[src/rtl/rob_commit.sv]
// rtl/rob_commit.sv - reorder buffer with in-order commit; optional ROB_CDB_BYPASS_EN forwards CDB to queries
module rob_commit #(
    parameter int DEPTH  = 8,
    parameter int TAG_W  = 3,
    parameter int DATA_W = 16,
    parameter int AW     = 8
) (
    input  logic              clk1,
    input  logic              rst_n,
    input  logic              alloc_valid,
    input  logic [3:0]        alloc_func,
    input  logic [3:0]        alloc_rd,
    input  logic [AW-1:0]     alloc_addr,
    output logic              alloc_ready,
    output logic [TAG_W-1:0]  alloc_tag,
    input  logic              cdb_valid,
    input  logic [TAG_W-1:0]  cdb_tag,
    input  logic [DATA_W-1:0] cdb_value,
    input  logic [TAG_W-1:0]  q1_tag,
    input  logic [TAG_W-1:0]  q2_tag,
    output logic              q1_ready,
    output logic              q2_ready,
    output logic [DATA_W-1:0] q1_value,
    output logic [DATA_W-1:0] q2_value,
    output logic              commit_valid,
    output logic [TAG_W-1:0]  commit_tag,
    output logic [3:0]        commit_func,
    output logic [3:0]        commit_rd,
    output logic [DATA_W-1:0] commit_value,
    output logic              reg_we,
    output logic              mem_we,
    output logic [AW-1:0]     mem_addr,
    output logic              flush,
    output logic [3:0]        flush_pc,
    output logic [TAG_W:0]    count
);

    logic [DEPTH-1:0]  busy;
    logic [DEPTH-1:0]  rdy;
    logic [3:0]        func_q  [DEPTH];
    logic [3:0]        rd_q    [DEPTH];
    logic [AW-1:0]     addr_q  [DEPTH];
    logic [DATA_W-1:0] value_q [DEPTH];
    logic [TAG_W-1:0]  head;
    logic [TAG_W-1:0]  tail;

    logic       alloc_fire;
    logic       cdb_write;
    logic       commit_fire;
    logic       flush_fire;
    logic [3:0] head_func;

    assign alloc_ready = (count < (TAG_W + 1)'(DEPTH));
    assign alloc_tag   = tail;
    assign alloc_fire  = alloc_valid && alloc_ready;
    // a broadcast only lands on an entry that is still waiting for its result
    assign cdb_write   = cdb_valid && busy[cdb_tag] && !rdy[cdb_tag];
    assign commit_fire = busy[head] && rdy[head];
    assign head_func   = func_q[head];
    assign flush_fire  = commit_fire && ((head_func == 4'd6) || (head_func == 4'd7))
                         && value_q[head][0];

    // entry state, pointers and occupancy; a mispredict commit wipes everything
    always_ff @(posedge clk1) begin
        if (!rst_n || flush_fire) begin
            head  <= '0;
            tail  <= '0;
            count <= '0;
            busy  <= '0;
            rdy   <= '0;
        end else begin
            if (alloc_fire) begin
                busy[tail]   <= 1'b1;
                rdy[tail]    <= 1'b0;
                func_q[tail] <= alloc_func;
                rd_q[tail]   <= alloc_rd;
                addr_q[tail] <= alloc_addr;
                tail         <= tail + TAG_W'(1);
            end
            if (cdb_write) begin
                rdy[cdb_tag]     <= 1'b1;
                value_q[cdb_tag] <= cdb_value;
            end
            if (commit_fire) begin
                busy[head] <= 1'b0;
                rdy[head]  <= 1'b0;
                head       <= head + TAG_W'(1);
            end
            count <= count + (TAG_W + 1)'(alloc_fire) - (TAG_W + 1)'(commit_fire);
        end
    end

    // one-cycle retire outputs decoded from the head entry's opcode
    always_ff @(posedge clk1) begin
        if (!rst_n || !commit_fire) begin
            commit_valid <= 1'b0;
            commit_tag   <= '0;
            commit_func  <= '0;
            commit_rd    <= '0;
            commit_value <= '0;
            reg_we       <= 1'b0;
            mem_we       <= 1'b0;
            mem_addr     <= '0;
            flush        <= 1'b0;
            flush_pc     <= '0;
        end else begin
            commit_valid <= 1'b1;
            commit_tag   <= head;
            commit_func  <= head_func;
            commit_rd    <= rd_q[head];
            commit_value <= value_q[head];
            reg_we       <= (head_func <= 4'd4);
            mem_we       <= (head_func == 4'd5);
            mem_addr     <= (head_func == 4'd5) ? addr_q[head] : '0;
            flush        <= flush_fire;
            flush_pc     <= flush_fire ? addr_q[head][3:0] : 4'd0;
        end
    end

    // operand lookup for issue, optionally forwarding the live broadcast
    always_comb begin
        q1_ready = busy[q1_tag] && rdy[q1_tag];
        q1_value = value_q[q1_tag];
        q2_ready = busy[q2_tag] && rdy[q2_tag];
        q2_value = value_q[q2_tag];
`ifdef ROB_CDB_BYPASS_EN
        if (cdb_valid && (cdb_tag == q1_tag) && busy[q1_tag]) begin
            q1_ready = 1'b1;
            q1_value = cdb_value;
        end
        if (cdb_valid && (cdb_tag == q2_tag) && busy[q2_tag]) begin
            q2_ready = 1'b1;
            q2_value = cdb_value;
        end
`endif
    end

endmodule

[config.mk]
export PLATFORM = asap7
export DESIGN_NAME = rob_commit
export DESIGN_NICKNAME = d
export VERILOG_FILES = /design/src/rtl/rob_commit.sv
export SDC_FILE = /design/constraint.sdc
export NUM_CORES = 1
export LEC_CHECK = 0
export ABC_AREA = 1
export BUFFER_PORTS_ARGS = -buffer_cell BUFx4_ASAP7_75t_R
export CAP_MARGIN = 5
export CORE_UTILIZATION = 62
export CORNER = BC
export CTS_CLUSTER_DIAMETER = 5
export CTS_CLUSTER_SIZE = 20
export DETAILED_ROUTE_END_ITERATION = 12
export GPL_TIMING_DRIVEN = 0
export PLACE_DENSITY = 0.87
export SETUP_SLACK_MARGIN = 15.0
export SYNTH_ARGS = -nofsm -noshare
export SYNTH_HDL_FRONTEND = slang
export SYNTH_SLANG_ARGS = --single-unit
[constraint.sdc]
# times in ps, capacitances in fF
create_clock -name clk1 -period 300 [get_ports clk1]
set_input_delay 60 -clock clk1 [delete_from_list [all_inputs] [get_ports clk1]]
set_output_delay 60 -clock clk1 [all_outputs]
set_load 2 [all_outputs]
# Yosys cells after proc, flatten, opt, wreduce, memory -nomap -nowiden
# Memories as Yosys holds them, arrays and structs flattened. A register that Yosys moved wholly into a read port is not among the register bits.
# Cells that the tools add are included.
dict set report totals {
  mem_count 4
  input_bits 45
  ff_bits 65
  ram_bits 256
}
dict set report op_classes {
  bitwise 9
  n_lt_le_gt_ge 10
  mux 43
  addsub 4
  n_eq_ne 3
  n_reduce_logical 19
}
# name words width read_ports rd_ports_with_merged_regs wr line_no
set mem_list {}
lappend mem_list {value_q 8 16 3 1 1 43} ;# logic [DATA_W-1:0] value_q [DEPTH];
lappend mem_list {addr_q 8 8 1 1 1 42} ;# logic [AW-1:0] addr_q [DEPTH];
lappend mem_list {func_q 8 4 1 1 1 40} ;# logic [3:0] func_q [DEPTH];
lappend mem_list {rd_q 8 4 1 1 1 41} ;# logic [3:0] rd_q [DEPTH];
# operator n
set ops {}
lappend ops {{$mux 8} 8}
lappend ops {{$and 8x8->8} 3}
lappend ops {{$bmux 1 s3} 8}
lappend ops {{$lt 3x4->1 const B} 5}
lappend ops {{$mux 1} 18}
lappend ops {{$mux 3} 6}
lappend ops {{$not 8->8} 2}
lappend ops {{$or 8x8->8} 2}
lappend ops {{$eq 4x3->1 const B} 3}
lappend ops {{$logic_and 1x1->1} 11}
lappend ops {{$demux 1 s3} 3}
lappend ops {{$ge 3x1->1 const B} 3}
lappend ops {{$add 3x1->3 const B} 2}
lappend ops {{$add 4x1->4} 1}
lappend ops {{$le 4x3->1 const B} 1}
lappend ops {{$lt 4x4->1 const B} 1}
lappend ops {{$reduce_or 2->1} 2}
lappend ops {{$sub 4x1->4} 1}
lappend ops {{$logic_not 1->1} 3}
lappend ops {{$logic_or 1x1->1} 3}
lappend ops {{$not 1->1} 2}

# Logic depth before layout (Yosys ltp)
# Gate-level depths: netlist (run 1).
dict set report logic_depth {
  ltp_word 13
  mapped_depth 15
}

# Least setup slack after synthesis (run 1)
# No wires, ideal clock.
dict set report synth_path {
  path_kind {input-to-reg}
  from {input port cdb_tag[1]}
  to {memory value_q[3][10]}
  setup_ps 15.4
  path_slack_ps 28.3
  arrival_time_ps 256.3
  t_required_ps 284.6
  n_path_buf 1
  path_stages 9
  path_cell_list {INVx1 AO21x1 AO21x2 NAND2x2 NOR3x2 INVx8 BUFx12f OAI21x1 NAND2x2}
}
dict set report synth_between {
  elab_chain_cells 7
}
# item line_no
set synth_lines {}
lappend synth_lines {{start: declaration} 17} ;# input logic [TAG_W-1:0] cdb_tag,
lappend synth_lines {{$bmux 1 s3} 57} ;# assign cdb_write = cdb_valid && busy[cdb_tag] && !rdy[cdb_tag];
lappend synth_lines {{$mux 1 (not written as such)} 57}
lappend synth_lines {{$logic_and 1x1->1 / $logic_not 1->1 (equally long branches)} 57}
lappend synth_lines {{$logic_and 1x1->1} 57}
lappend synth_lines {{$mux 1} 80} ;# if (cdb_write) begin
lappend synth_lines {{$mux 1} 65} ;# if (!rst_n || flush_fire) begin
lappend synth_lines {{$mux 1 (not written as such)} 82} ;# value_q[cdb_tag] <= cdb_value;
lappend synth_lines {{end: declaration} 43}
# Parallel ways exist; a longest one is shown, timed or not. The select of a mux whose other input is x is not followed.

# Final worst setup path (run 1)
dict set report layout_path {
  from {input port q1_tag[0]}
  to {output port q1_value[3]}
}
dict set report layout_between {
  elab_chain_cells 1
}
# item line_no
set layout_lines {}
lappend layout_lines {{start: declaration} 19} ;# input logic [TAG_W-1:0] q1_tag,
lappend layout_lines {{$mem_v2 8x16} --}
lappend layout_lines {{end: declaration} 23} ;# output logic [DATA_W-1:0] q1_value,
# No other way between the ends.

==> impl_metrics.json, run 1 <==
{
  "status": "finished, final reports clean",
  "grt_pass1_wl_um": 12990,
  "die_height_um": 24.84,
  "dp_cells": 2934,
  "ys_warn_count": 1,
  "yosysSeqAreaShare_pct": 29.57,
  "holdPathEnd": "commit_tag[1]$_SDFF_PP0_",
  "hold_violations": 0,
  "cts_root_buf": "BUFx8",
  "hold_class": "in2reg",
  "hpwl_um": 6607,
  "initialDrtViolationCount": 523,
  "coreArea_um2": 516.8,
  "clock_skew_ps": 9.575,
  "timing_worst_setup_path_type": "in2out",
  "grt_pass1_vias": 23000,
  "grt_max_degree": 21,
  "synth-seq-cells": 328,
  "synth_top_cell_by_area": "DFFHQNx1",
  "syn_area_per_cell_um2": 0.1210,
  "htree_levels": 2,
  "max_slew_margin_pct": 68.63,
  "critPathRequiredTime_ps": 240,
  "worstPathArrival_ps": 224,
  "drcViolationCount": 0,
  "setup_viol": 0,
  "startpoint_type": "primary input",
  "leakage_uw": 0.2455,
  "numCtsBuffers": 47,
  "syn_nets": 2720,
  "worst-r2r-cell-count": 12,
  "final_util_pct": 71.35,
  "drt_pre_antenna_iters": 4,
  "nFillCells": 2240,
  "nets": 2909,
  "worst_slew_pin_slew_ps": 100.4,
  "globalplace.congestion": 0.6607,
  "maxCapViolCount": 0,
  "wl_per_cell_um": 2.899,
  "antenna_left": 0,
  "ir_worst_vdd_mv": 5.817,
  "num_rows": 84,
  "vias_per_cell": 8.119,
  "port_buffers": 92,
  "cts.clk_slew.worst_paths_ps": 12,
  "syn_area_um2": 323.5,
  "drive_above_1_share_pct": 21.41,
  "numClockSinks": 328,
  "rsz0062_at_grt": "yes",
  "reg2reg_from": "head[2]$_SDFFE_PP0P_",
  "synth_top_area_share_pct": 29.57,
  "n_antenna_cell": 0,
  "area_growth_pct": 14.00,
  "end_kind": "output pin",
  "timing.rr.end": "value_q[4][7]$_DFFE_PP_",
  "grt_util_all_layers_pct": 16.96,
  "synth_area_leaders": "DFFHQNx1 (30%), AO21x1 (16%), NAND3x1 (12%), OAI21x1 (10%), NAND2x1 (7.8%)",
  "drt-total-wl_um": 8895,
  "fmax_mhz": 3519,
  "die-area_um2": 617.1,
  "synth_cell_types": 33,
  "syn_inst": 2674,
  "start_util_pct": 62.59,
  "fp.dieW_um": 24.84,
  "slew_violations": 0,
  "path_max_fanout": 10,
  "ys.flop_type": "DFFHQNx1",
  "min_path_cells": 2,
  "setup-tns-final_ps": 0,
  "instances_no_fill": 3068,
  "synth_common_cells": "AO21x1 (597), INVx1 (359), DFFHQNx1 (328)",
  "ios": 130,
  "synthArstFlopShare_pct": 0,
  "min_period_ps": 284.2,
  "cts_buffer_depth": 3,
  "yosysMostFrequentCell": "AO21x1",
  "grt_overflow": 0,
  "clk_latency_ps": 76,
  "r2r_slack_ps": 18,
  "min_from": "rst_n",
  "cts_tree": "built",
  "fin_crit_sh_pct": 94.72,
  "p_per_area_nw_per_um2": 15390,
  "num_vias": 24910
}
[report_power, final]
group	switching (uW)	leakage (uW)	internal, uW	total (uW)
Clock	1000	0.0198	1670	2670
Sequential	114	0.0537	1920	2030
Combinational	566	0.172	410	977
Total	1680	0.245	3990	5680
[kinds of logic (layout without fill, tap and decap cells)]
logic type               Yosys count  count (layout)  share of synthesized area [%]
XOR/XNOR                           3               3                         0.1487
buffers and inverters            613             839                          12.07
AO/OA/AOI/OAI                    968             968                          29.57
AND/OR/NAND/NOR                  761             761                          28.58
flip-flops                       328             328                          29.57
adder cells (fa/ha/maj)            1               1                        0.06310
[flip-flops by register name, indices dropped and copies added (netlist names), 8 cells and up, named ones only]
name and count:
func_q 32, value_q 128, mem_addr 8, busy 8
addr_q 64, commit_value 16, rdy 8, rd_q 32
[timing repair]
item | CTS | global route
resized for setup | 27 | 68
hold buffers | 0 | 0
endpoints found under the setup margin | 102 | 230
pin swaps | 4 | 8
cloned | 0 | 5
setup buffers | 19 | 24
[worst max-delay path, cell delays in order]
cell and delay, ps:
BUFx2 23, INVx2 19, BUFx2 29, AO21x1 20
AO21x1 16, AO21x1 18, NAND2x1 12, BUFx4 20
[cell usage in the layout, fill, tap and decap left out, types with 3 or more instances in the layout]
cell type / count
AND2x2: 29
BUFx6f: 27
NOR2x1: 67
AO32x1: 4
CKINVDCx8: 3
BUFx3: 60
NOR2x2: 3
INVx3: 7
BUFx16f: 44
INVx6: 6
DFFHQNx2: 3
INVx5: 7
BUFx8: 5
DFFHQNx1: 325
XOR2x2: 3
OAI21x1: 287
BUFx12f: 26
AO21x2: 3
AOI22x1: 8
BUFx2: 156
NAND3x1: 250
NAND2x1: 288
NOR3x2: 8
NAND2x2: 67
INVx1: 346
BUFx4: 91
INVx2: 20
BUFx12: 3
AND3x1: 38
AO21x1: 596
BUFx10: 3
NAND3x2: 9
AOI21x1: 67
OA21x2: 3
BUFx4f: 21
[worst max path at each step]
stage                                  from                  endpoint  slack, ps
final                             q1_tag[0]               q1_value[3]         16
after global routing              flip-flop   value_q[0][7]$_DFFE_PP_         10
after CTS                 rdy[7]$_SDFF_PP0_                  q2_ready         11
after detailed placement         cdb_tag[0]  value_q[6][12]$_DFFE_PP_        -22
after global placement           cdb_tag[0]  value_q[6][10]$_DFFE_PP_        -18
after floorplan                  cdb_tag[1]  value_q[3][10]$_DFFE_PP_         28
[routing by layer]
layer / wire length (um) / global-route usage, % / vias to the layer above
M1: - / - / 9095
M2: 2555 / 34.29 / 13190
M3: 4590 / 37.14 / 2251
M4: 1195 / 4.411 / 351
M5: 525 / 6.302 / 21
M6: 23 / 0 / 2
M7: 5 / 0.09996 / -
[per-stage QoR]
step	hold slack (ps)	worst slack [ps]	area [um^2]	power, uW
after floorplan	39.01	28.32	323.5	2857
after CTS	3.533	11.32	363.1	5630
after global placement	40.09	-18.36	337.8	2978
after global routing	2.304	9.659	368.7	5770
final	8.436	15.85	368.7	5677
after detailed placement	40.64	-21.52	337.8	2999
[final cells by class]
type | count | area [um^2] | area share [%]
Sequential cell | 328 | 95.69 | 25.95
Inverter | 376 | 17.38 | 4.713
Clock inverter | 26 | 6.065 | 1.645
Timing Repair Buffer | 140 | 14.08 | 3.820
Tap cell | 168 | 4.899 | 1.329
Clock buffer | 60 | 16.85 | 4.571
Buffer | 237 | 24.92 | 6.757
Multi-Input combinational cell | 1733 | 188.9 | 51.22
Power figures use the tool's default switching activity.
==> run 2: changes to the inputs <==
- CELL_PAD_IN_SITES_DETAIL_PLACEMENT: default -> 0
- CELL_PAD_IN_SITES_GLOBAL_PLACEMENT: default -> 2
- CORE_UTILIZATION: 62 -> 41
==> run 2 against run 1 <==
- cell area increased by 6.5%
- core utilization decreased by 21 points
- via count decreased by 0.12%
- clock skew decreased by 0.89 ps
- maximum frequency decreased by 1.6%
- cell count increased by 5.6%
- die area increased by 47%
- sequential share of layout area decreased by 1.6 points
- sequential power about the same
- global-route usage decreased by 4.3 points
- clock power increased by 40%
- critical path type is now reg2reg
==> impl_metrics.json, run 2 (synthesized netlist as in run 1, its figures left out) <==
{
  "fin_crit_sh_pct": 96.21,
  "seq_area_um2": 95.69,
  "top_usage_layer": "M2",
  "min_period_ps": 288.6,
  "final_common_cell": "AO21x1",
  "clock_skew_ps": 8.688,
  "globalplace.congestion": 0.6099,
  "nets": 2975,
  "cts_buffer_depth": 3,
  "wl_per_cell_um": 3.021,
  "vias_per_cell": 7.679,
  "setup-tns-final_ps": 0,
  "area_growth_pct": 21.36,
  "multi_input_area_um2": 192.2,
  "numCtsBuffers": 69,
  "cts_tree": "built",
  "port_buffers": 92,
  "drcViolationCount": 0,
  "drive_above_1_share_pct": 24.58,
  "path_max_fanout": 8,
  "coreArea_um2": 779.4,
  "p_per_area_nw_per_um2": 17350,
  "numClockSinks": 328,
  "grt_util_all_layers_pct": 12.62,
  "largest_reg_flops": 128,
  "drt-total-wl_um": 9789,
  "rsz0062_at_grt": "yes",
  "grt_max_degree": 13,
  "slew_violations": 0,
  "final_cell_mix": "AO21x1 (595), INVx1 (345), DFFHQNx1 (325), NAND2x1 (287), OAI21x1 (287)",
  "grt_pass1_vias": 22240,
  "nFillCells": 3963,
  "fmax_mhz": 3464,
  "max_slew_margin_pct": 67.05,
  "worstPathArrival_ps": 350,
  "leakage_uw": 0.2672,
  "critPathRequiredTime_ps": 361,
  "setup_viol": 0,
  "n_antenna_cell": 0,
  "setup_ws_ps": 11.36,
  "cts_root_buf": "BUFx8",
  "clk_latency_ps": 77,
  "hold_class": "in2reg",
  "grt_pass1_wl_um": 13750,
  "end_kind": "flip-flop",
  "ir_worst_vdd_mv": 6.776,
  "timing_worst_setup_path_type": "reg2reg",
  "fp.dieW_um": 30.09,
  "grt_use_m3_pct": 27.27,
  "grt.m2_usage_pct": 28.60,
  "regMostFlops": "value_q",
  "detailedPlace.worstSlack_ps": -22.72,
  "instances_no_fill": 3240,
  "grt_overflow": 0,
  "num_rows": 103,
  "maxCapViolCount": 0,
  "reg_top3": "value_q x128, addr_q x64",
  "m4_usage_pct": 2.895,
  "hpwl_um": 7401,
  "antenna_left": 0,
  "drt_pre_antenna_iters": 6,
  "worst_slew_pin_slew_ps": 105.4,
  "startpoint_type": "flip-flop",
  "ios": 130,
  "die_height_um": 30.09,
  "dp_cells": 3024,
  "htree_levels": 3,
  "hold_violations": 0,
  "start_util_pct": 41.50,
  "initialDrtViolationCount": 355,
  "die-area_um2": 905.3,
  "status": "finished, final reports clean",
  "num_vias": 24880,
  "cts.clk_slew.worst_paths_ps": 10
}
## run 2: cell count changes in the layout (fill, tap and decap cells not counted), moves of 5 or more
| cell | change |
|---|---|
| BUFx24 | +7 |
| INVx3 | +8 |
| INVx5 | +5 |
| BUFx3 | +26 |
| BUFx12f | +20 |
| BUFx16f | +17 |
| NAND3x1 | -23 |
| BUFx6f | +11 |
| NAND3x2 | +23 |
| BUFx2 | -19 |
| BUFx4f | +8 |
## run 2: final timing paths
check / start / slack, ps / endpoint / depth (start not counted)
hold reg to reg: busy[2]$_SDFF_PP0_ / 43 / busy[2]$_SDFF_PP0_ / 1
setup / recovery: flip-flop / 11 / func_q[0][3]$_DFFE_PP_ / 15
hold / removal: rst_n / 14 / commit_func[3]$_SDFF_PP0_ / 3
setup reg to reg: flip-flop / 11 / func_q[0][3]$_DFFE_PP_ / 15
## run 2: layer usage
metal	wire length, um	part of all wire, %
M6	0	0
M3	4953	51
M5	264	2.7
M4	878	9.0
M2	3693	38
M7	0	0
## run 2: through the flow
stage               utilization [%]  hold slack [ps]  total power [uW]  cell area (um^2)
CTS                           48.35            11.10              6756             376.8
floorplan                         -            39.01              2857             323.5
finish                        50.37            14.35              6811             392.6
global route                  50.37            9.933              6949             392.6
global placement              43.67            40.23              2996             340.4
detailed placement            43.67            40.52              3009             340.4
## run 2: worst max-delay path, stage by stage, from the launching register on
cell      delay, ps
DFFHQNx1         40
BUFx6f           20
INVx8             9
BUFx12f          15
NOR2x2            7
OAI21x1          12
AOI21x1          10
NOR2x1           17
NOR3x1           19
AOI21x1          16
BUFx3            20
BUFx12f          14
BUFx12f          18
BUFx12f          16
NAND3x1           8
NAND2x1           9
## run 2: final cells by class
cell class / instances / area share, %
multi-input cells: 1733 / 48.95
flip-flops and latches: 328 / 24.38
plain buffers: 237 / 6.826
clock buffers: 89 / 6.630
repair buffers: 184 / 5.244
inverters: 376 / 4.449
well taps: 258 / 1.916
clock inverters: 35 / 1.604
## run 2: where the power goes
part / internal [uW] / total (uW) / switching (uW)
sequential: 1920 / 2030 / 111
combinational: 443 / 1030 / 583
clock: 2560 / 3750 / 1190
total: 4920 / 6810 / 1890
## run 2: repair_timing
action                                  CTS  global route
hold buffers                              1             0
pin swaps                                 8            34
resized for setup                        79           145
endpoints found under the setup margin  295           304
endpoints found under the hold margin     3             0
setup buffers                            18            59
cloned                                    1            13
==> run 3: changes to the inputs <==
- SETUP_SLACK_MARGIN: 15.0 -> default
==> run 3 against run 2 <==
- worst hold slack is essentially flat
- core utilization shrank 2.1 points
- maximum frequency shrank 2.4%
- sequential cell count is the same
- critical path type is now in2out
- sequential share of layout area grew 1.0 points
- routed wire length shrank 2.2%
- via count shrank 2.2%
- combinational power shrank 7%
- highest routed layer unchanged
- cell area shrank 4.1%
- first-iteration DRC count grew 17%
==> impl_metrics.json, run 3 (synthesized netlist as in run 1, its figures left out) <==
{
  "start_util_pct": 41.50,
  "postPlaceCellArea_um2": 340.4,
  "grt_pass1_vias": 22130,
  "leakage_uw": 0.2498,
  "cp_slowest_cell": "BUFx2",
  "ir_worst_vdd_mv": 7.110,
  "num_vias": 24320,
  "regMostFlops": "value_q",
  "path_max_fanout": 10,
  "initialDrtViolationCount": 415,
  "setup_ws_ps": 4.288,
  "largest_reg_flops": 128,
  "dp_cells": 3024,
  "wl_per_cell_um": 3.025,
  "die-area_um2": 905.3,
  "grt_max_degree": 13,
  "nets": 2900,
  "ios": 130,
  "hold_class": "in2reg",
  "worstPathArrival_ps": 236,
  "numCtsBuffers": 69,
  "critPathRequiredTime_ps": 240,
  "clock_skew_ps": 9.868,
  "cpMostUsedCell": "AO21x1",
  "max_slew_margin_pct": 67.06,
  "grt_pass1_wl_um": 13690,
  "instances_no_fill": 3165,
  "num_rows": 103,
  "maxCapViolCount": 0,
  "final_area_um2": 376.4,
  "antenna_left": 0,
  "cts_tree": "built",
  "max_stage_delay_ps": 29,
  "min_period_ps": 295.7,
  "n_antenna_cell": 0,
  "final_cell_mix": "AO21x1 (597), INVx1 (347), DFFHQNx1 (326), NAND2x1 (287), OAI21x1 (287)",
  "clk_latency_ps": 77,
  "drive_above_1_share_pct": 21.60,
  "reg_top3": "value_q x128, addr_q x64",
  "vias_per_cell": 7.685,
  "detailedPlace.worstSlack_ps": -22.72,
  "rsz0062_at_grt": "yes",
  "setup_viol": 0,
  "drt_pre_antenna_iters": 7,
  "cts_root_buf": "BUFx8",
  "numClockSinks": 328,
  "hold_violations": 0,
  "setup-tns-final_ps": 0,
  "fmax_mhz": 3382,
  "holdWs_ps": 14.36,
  "end_kind": "output pin",
  "drt-total-wl_um": 9573,
  "grt_util_all_layers_pct": 12.58,
  "fin_crit_sh_pct": 98.57,
  "worst-r2r-cell-count": 15,
  "path_cells": "BUFx4, INVx1, BUFx2, BUFx2, AO21x1, AO21x1, AO21x1, NAND2x1, BUFx4",
  "startpoint_type": "primary input",
  "cp.depth": 9,
  "slew_violations": 0,
  "hpwl_um": 7401,
  "crit_buf_inv": 5,
  "worst_slew_pin_slew_ps": 105.4,
  "grt_overflow": 0,
  "globalplace.congestion": 0.6099,
  "drcViolationCount": 0,
  "area_growth_pct": 16.35,
  "p_per_area_nw_per_um2": 17910,
  "coreArea_um2": 779.4,
  "timing_worst_setup_path_type": "in2out",
  "cts_buffer_depth": 3,
  "htree_levels": 3,
  "min_path_cells": 3,
  "status": "finished, final reports clean",
  "fp.dieW_um": 30.09,
  "cp_top_family": "buffers and inverters",
  "cts.clk_slew.worst_paths_ps": 10,
  "die_height_um": 30.09,
  "port_buffers": 92,
  "final_common_cell": "AO21x1"
}
## run 3: cell types whose count changed in the layout (fill, tap and decap cells not counted), moves of 2 or more
cell,previous run,this run
BUFx12f,46,17
INVx3,15,12
BUFx2,137,157
AO21x2,4,2
NOR2x1,63,66
BUFx6f,38,20
BUFx4f,29,27
NAND3x2,32,10
NOR2x2,7,4
NAND3x1,227,249
AO21x1,595,597
INVx1,345,347
BUFx3,86,39
## run 3: tightest hold or removal path: stages
cell and delay [ps]:
BUFx2 10, BUFx2 18, AND3x1 14
## run 3: layout make-up
class | count | area, um^2
fill | 3981 | 403.0
buffer | 237 | 23.44
clock buffer | 89 | 26.03
sequential | 328 | 95.67
clock inverter | 35 | 6.299
timing repair buffer | 109 | 10.92
tap | 258 | 7.523
inverter | 376 | 17.39
multi-input combinational | 1733 | 189.1
## run 3: metrics by stage
step,utilization [%],total power (uW)
3_5_place_dp,43.67,3009
6_report,48.29,6740
3_3_place_gp,43.67,2996
2_1_floorplan,-,2857
5_1_grt,48.29,6882
4_1_cts,47.98,6741
## run 3: worst paths after layout
kind,start,endpoint,slack (ps)
max reg2reg,flip-flop,value_q[4][10]$_DFFE_PP_,5
max,q2_tag[1],q2_value[6],4
min,rst_n,commit_func[3]$_SDFF_PP0_,14
min reg2reg,busy[2]$_SDFF_PP0_,busy[2]$_SDFF_PP0_,43
## run 3: per-layer routing
metal / GRT usage [%] / vias up / wire (um)
M7: 0 / - / 0
M6: 0 / 0 / 0
M5: 2.176 / 0 / 232
M4: 2.891 / 201 / 840
M3: 27.14 / 1509 / 4884
M2: 28.51 / 13520 / 3616
M1: - / 9092 / -
## run 3: where the power goes
part           internal (uW)  leakage, uW  switching, uW
clock                   2560       0.0296           1190
combinational            398        0.167            563
sequential              1920       0.0537            110
## run 3: repair_timing
action | 4_1_cts | 5_1_grt
setup endpoints to repair | 144 | 233
gates resized for setup | 18 | 45
gates cloned | 0 | 0
setup buffers | 6 | 10
endpoints found under the hold margin | 3 | 0
hold buffers | 1 | 0
pin swaps | 1 | 7
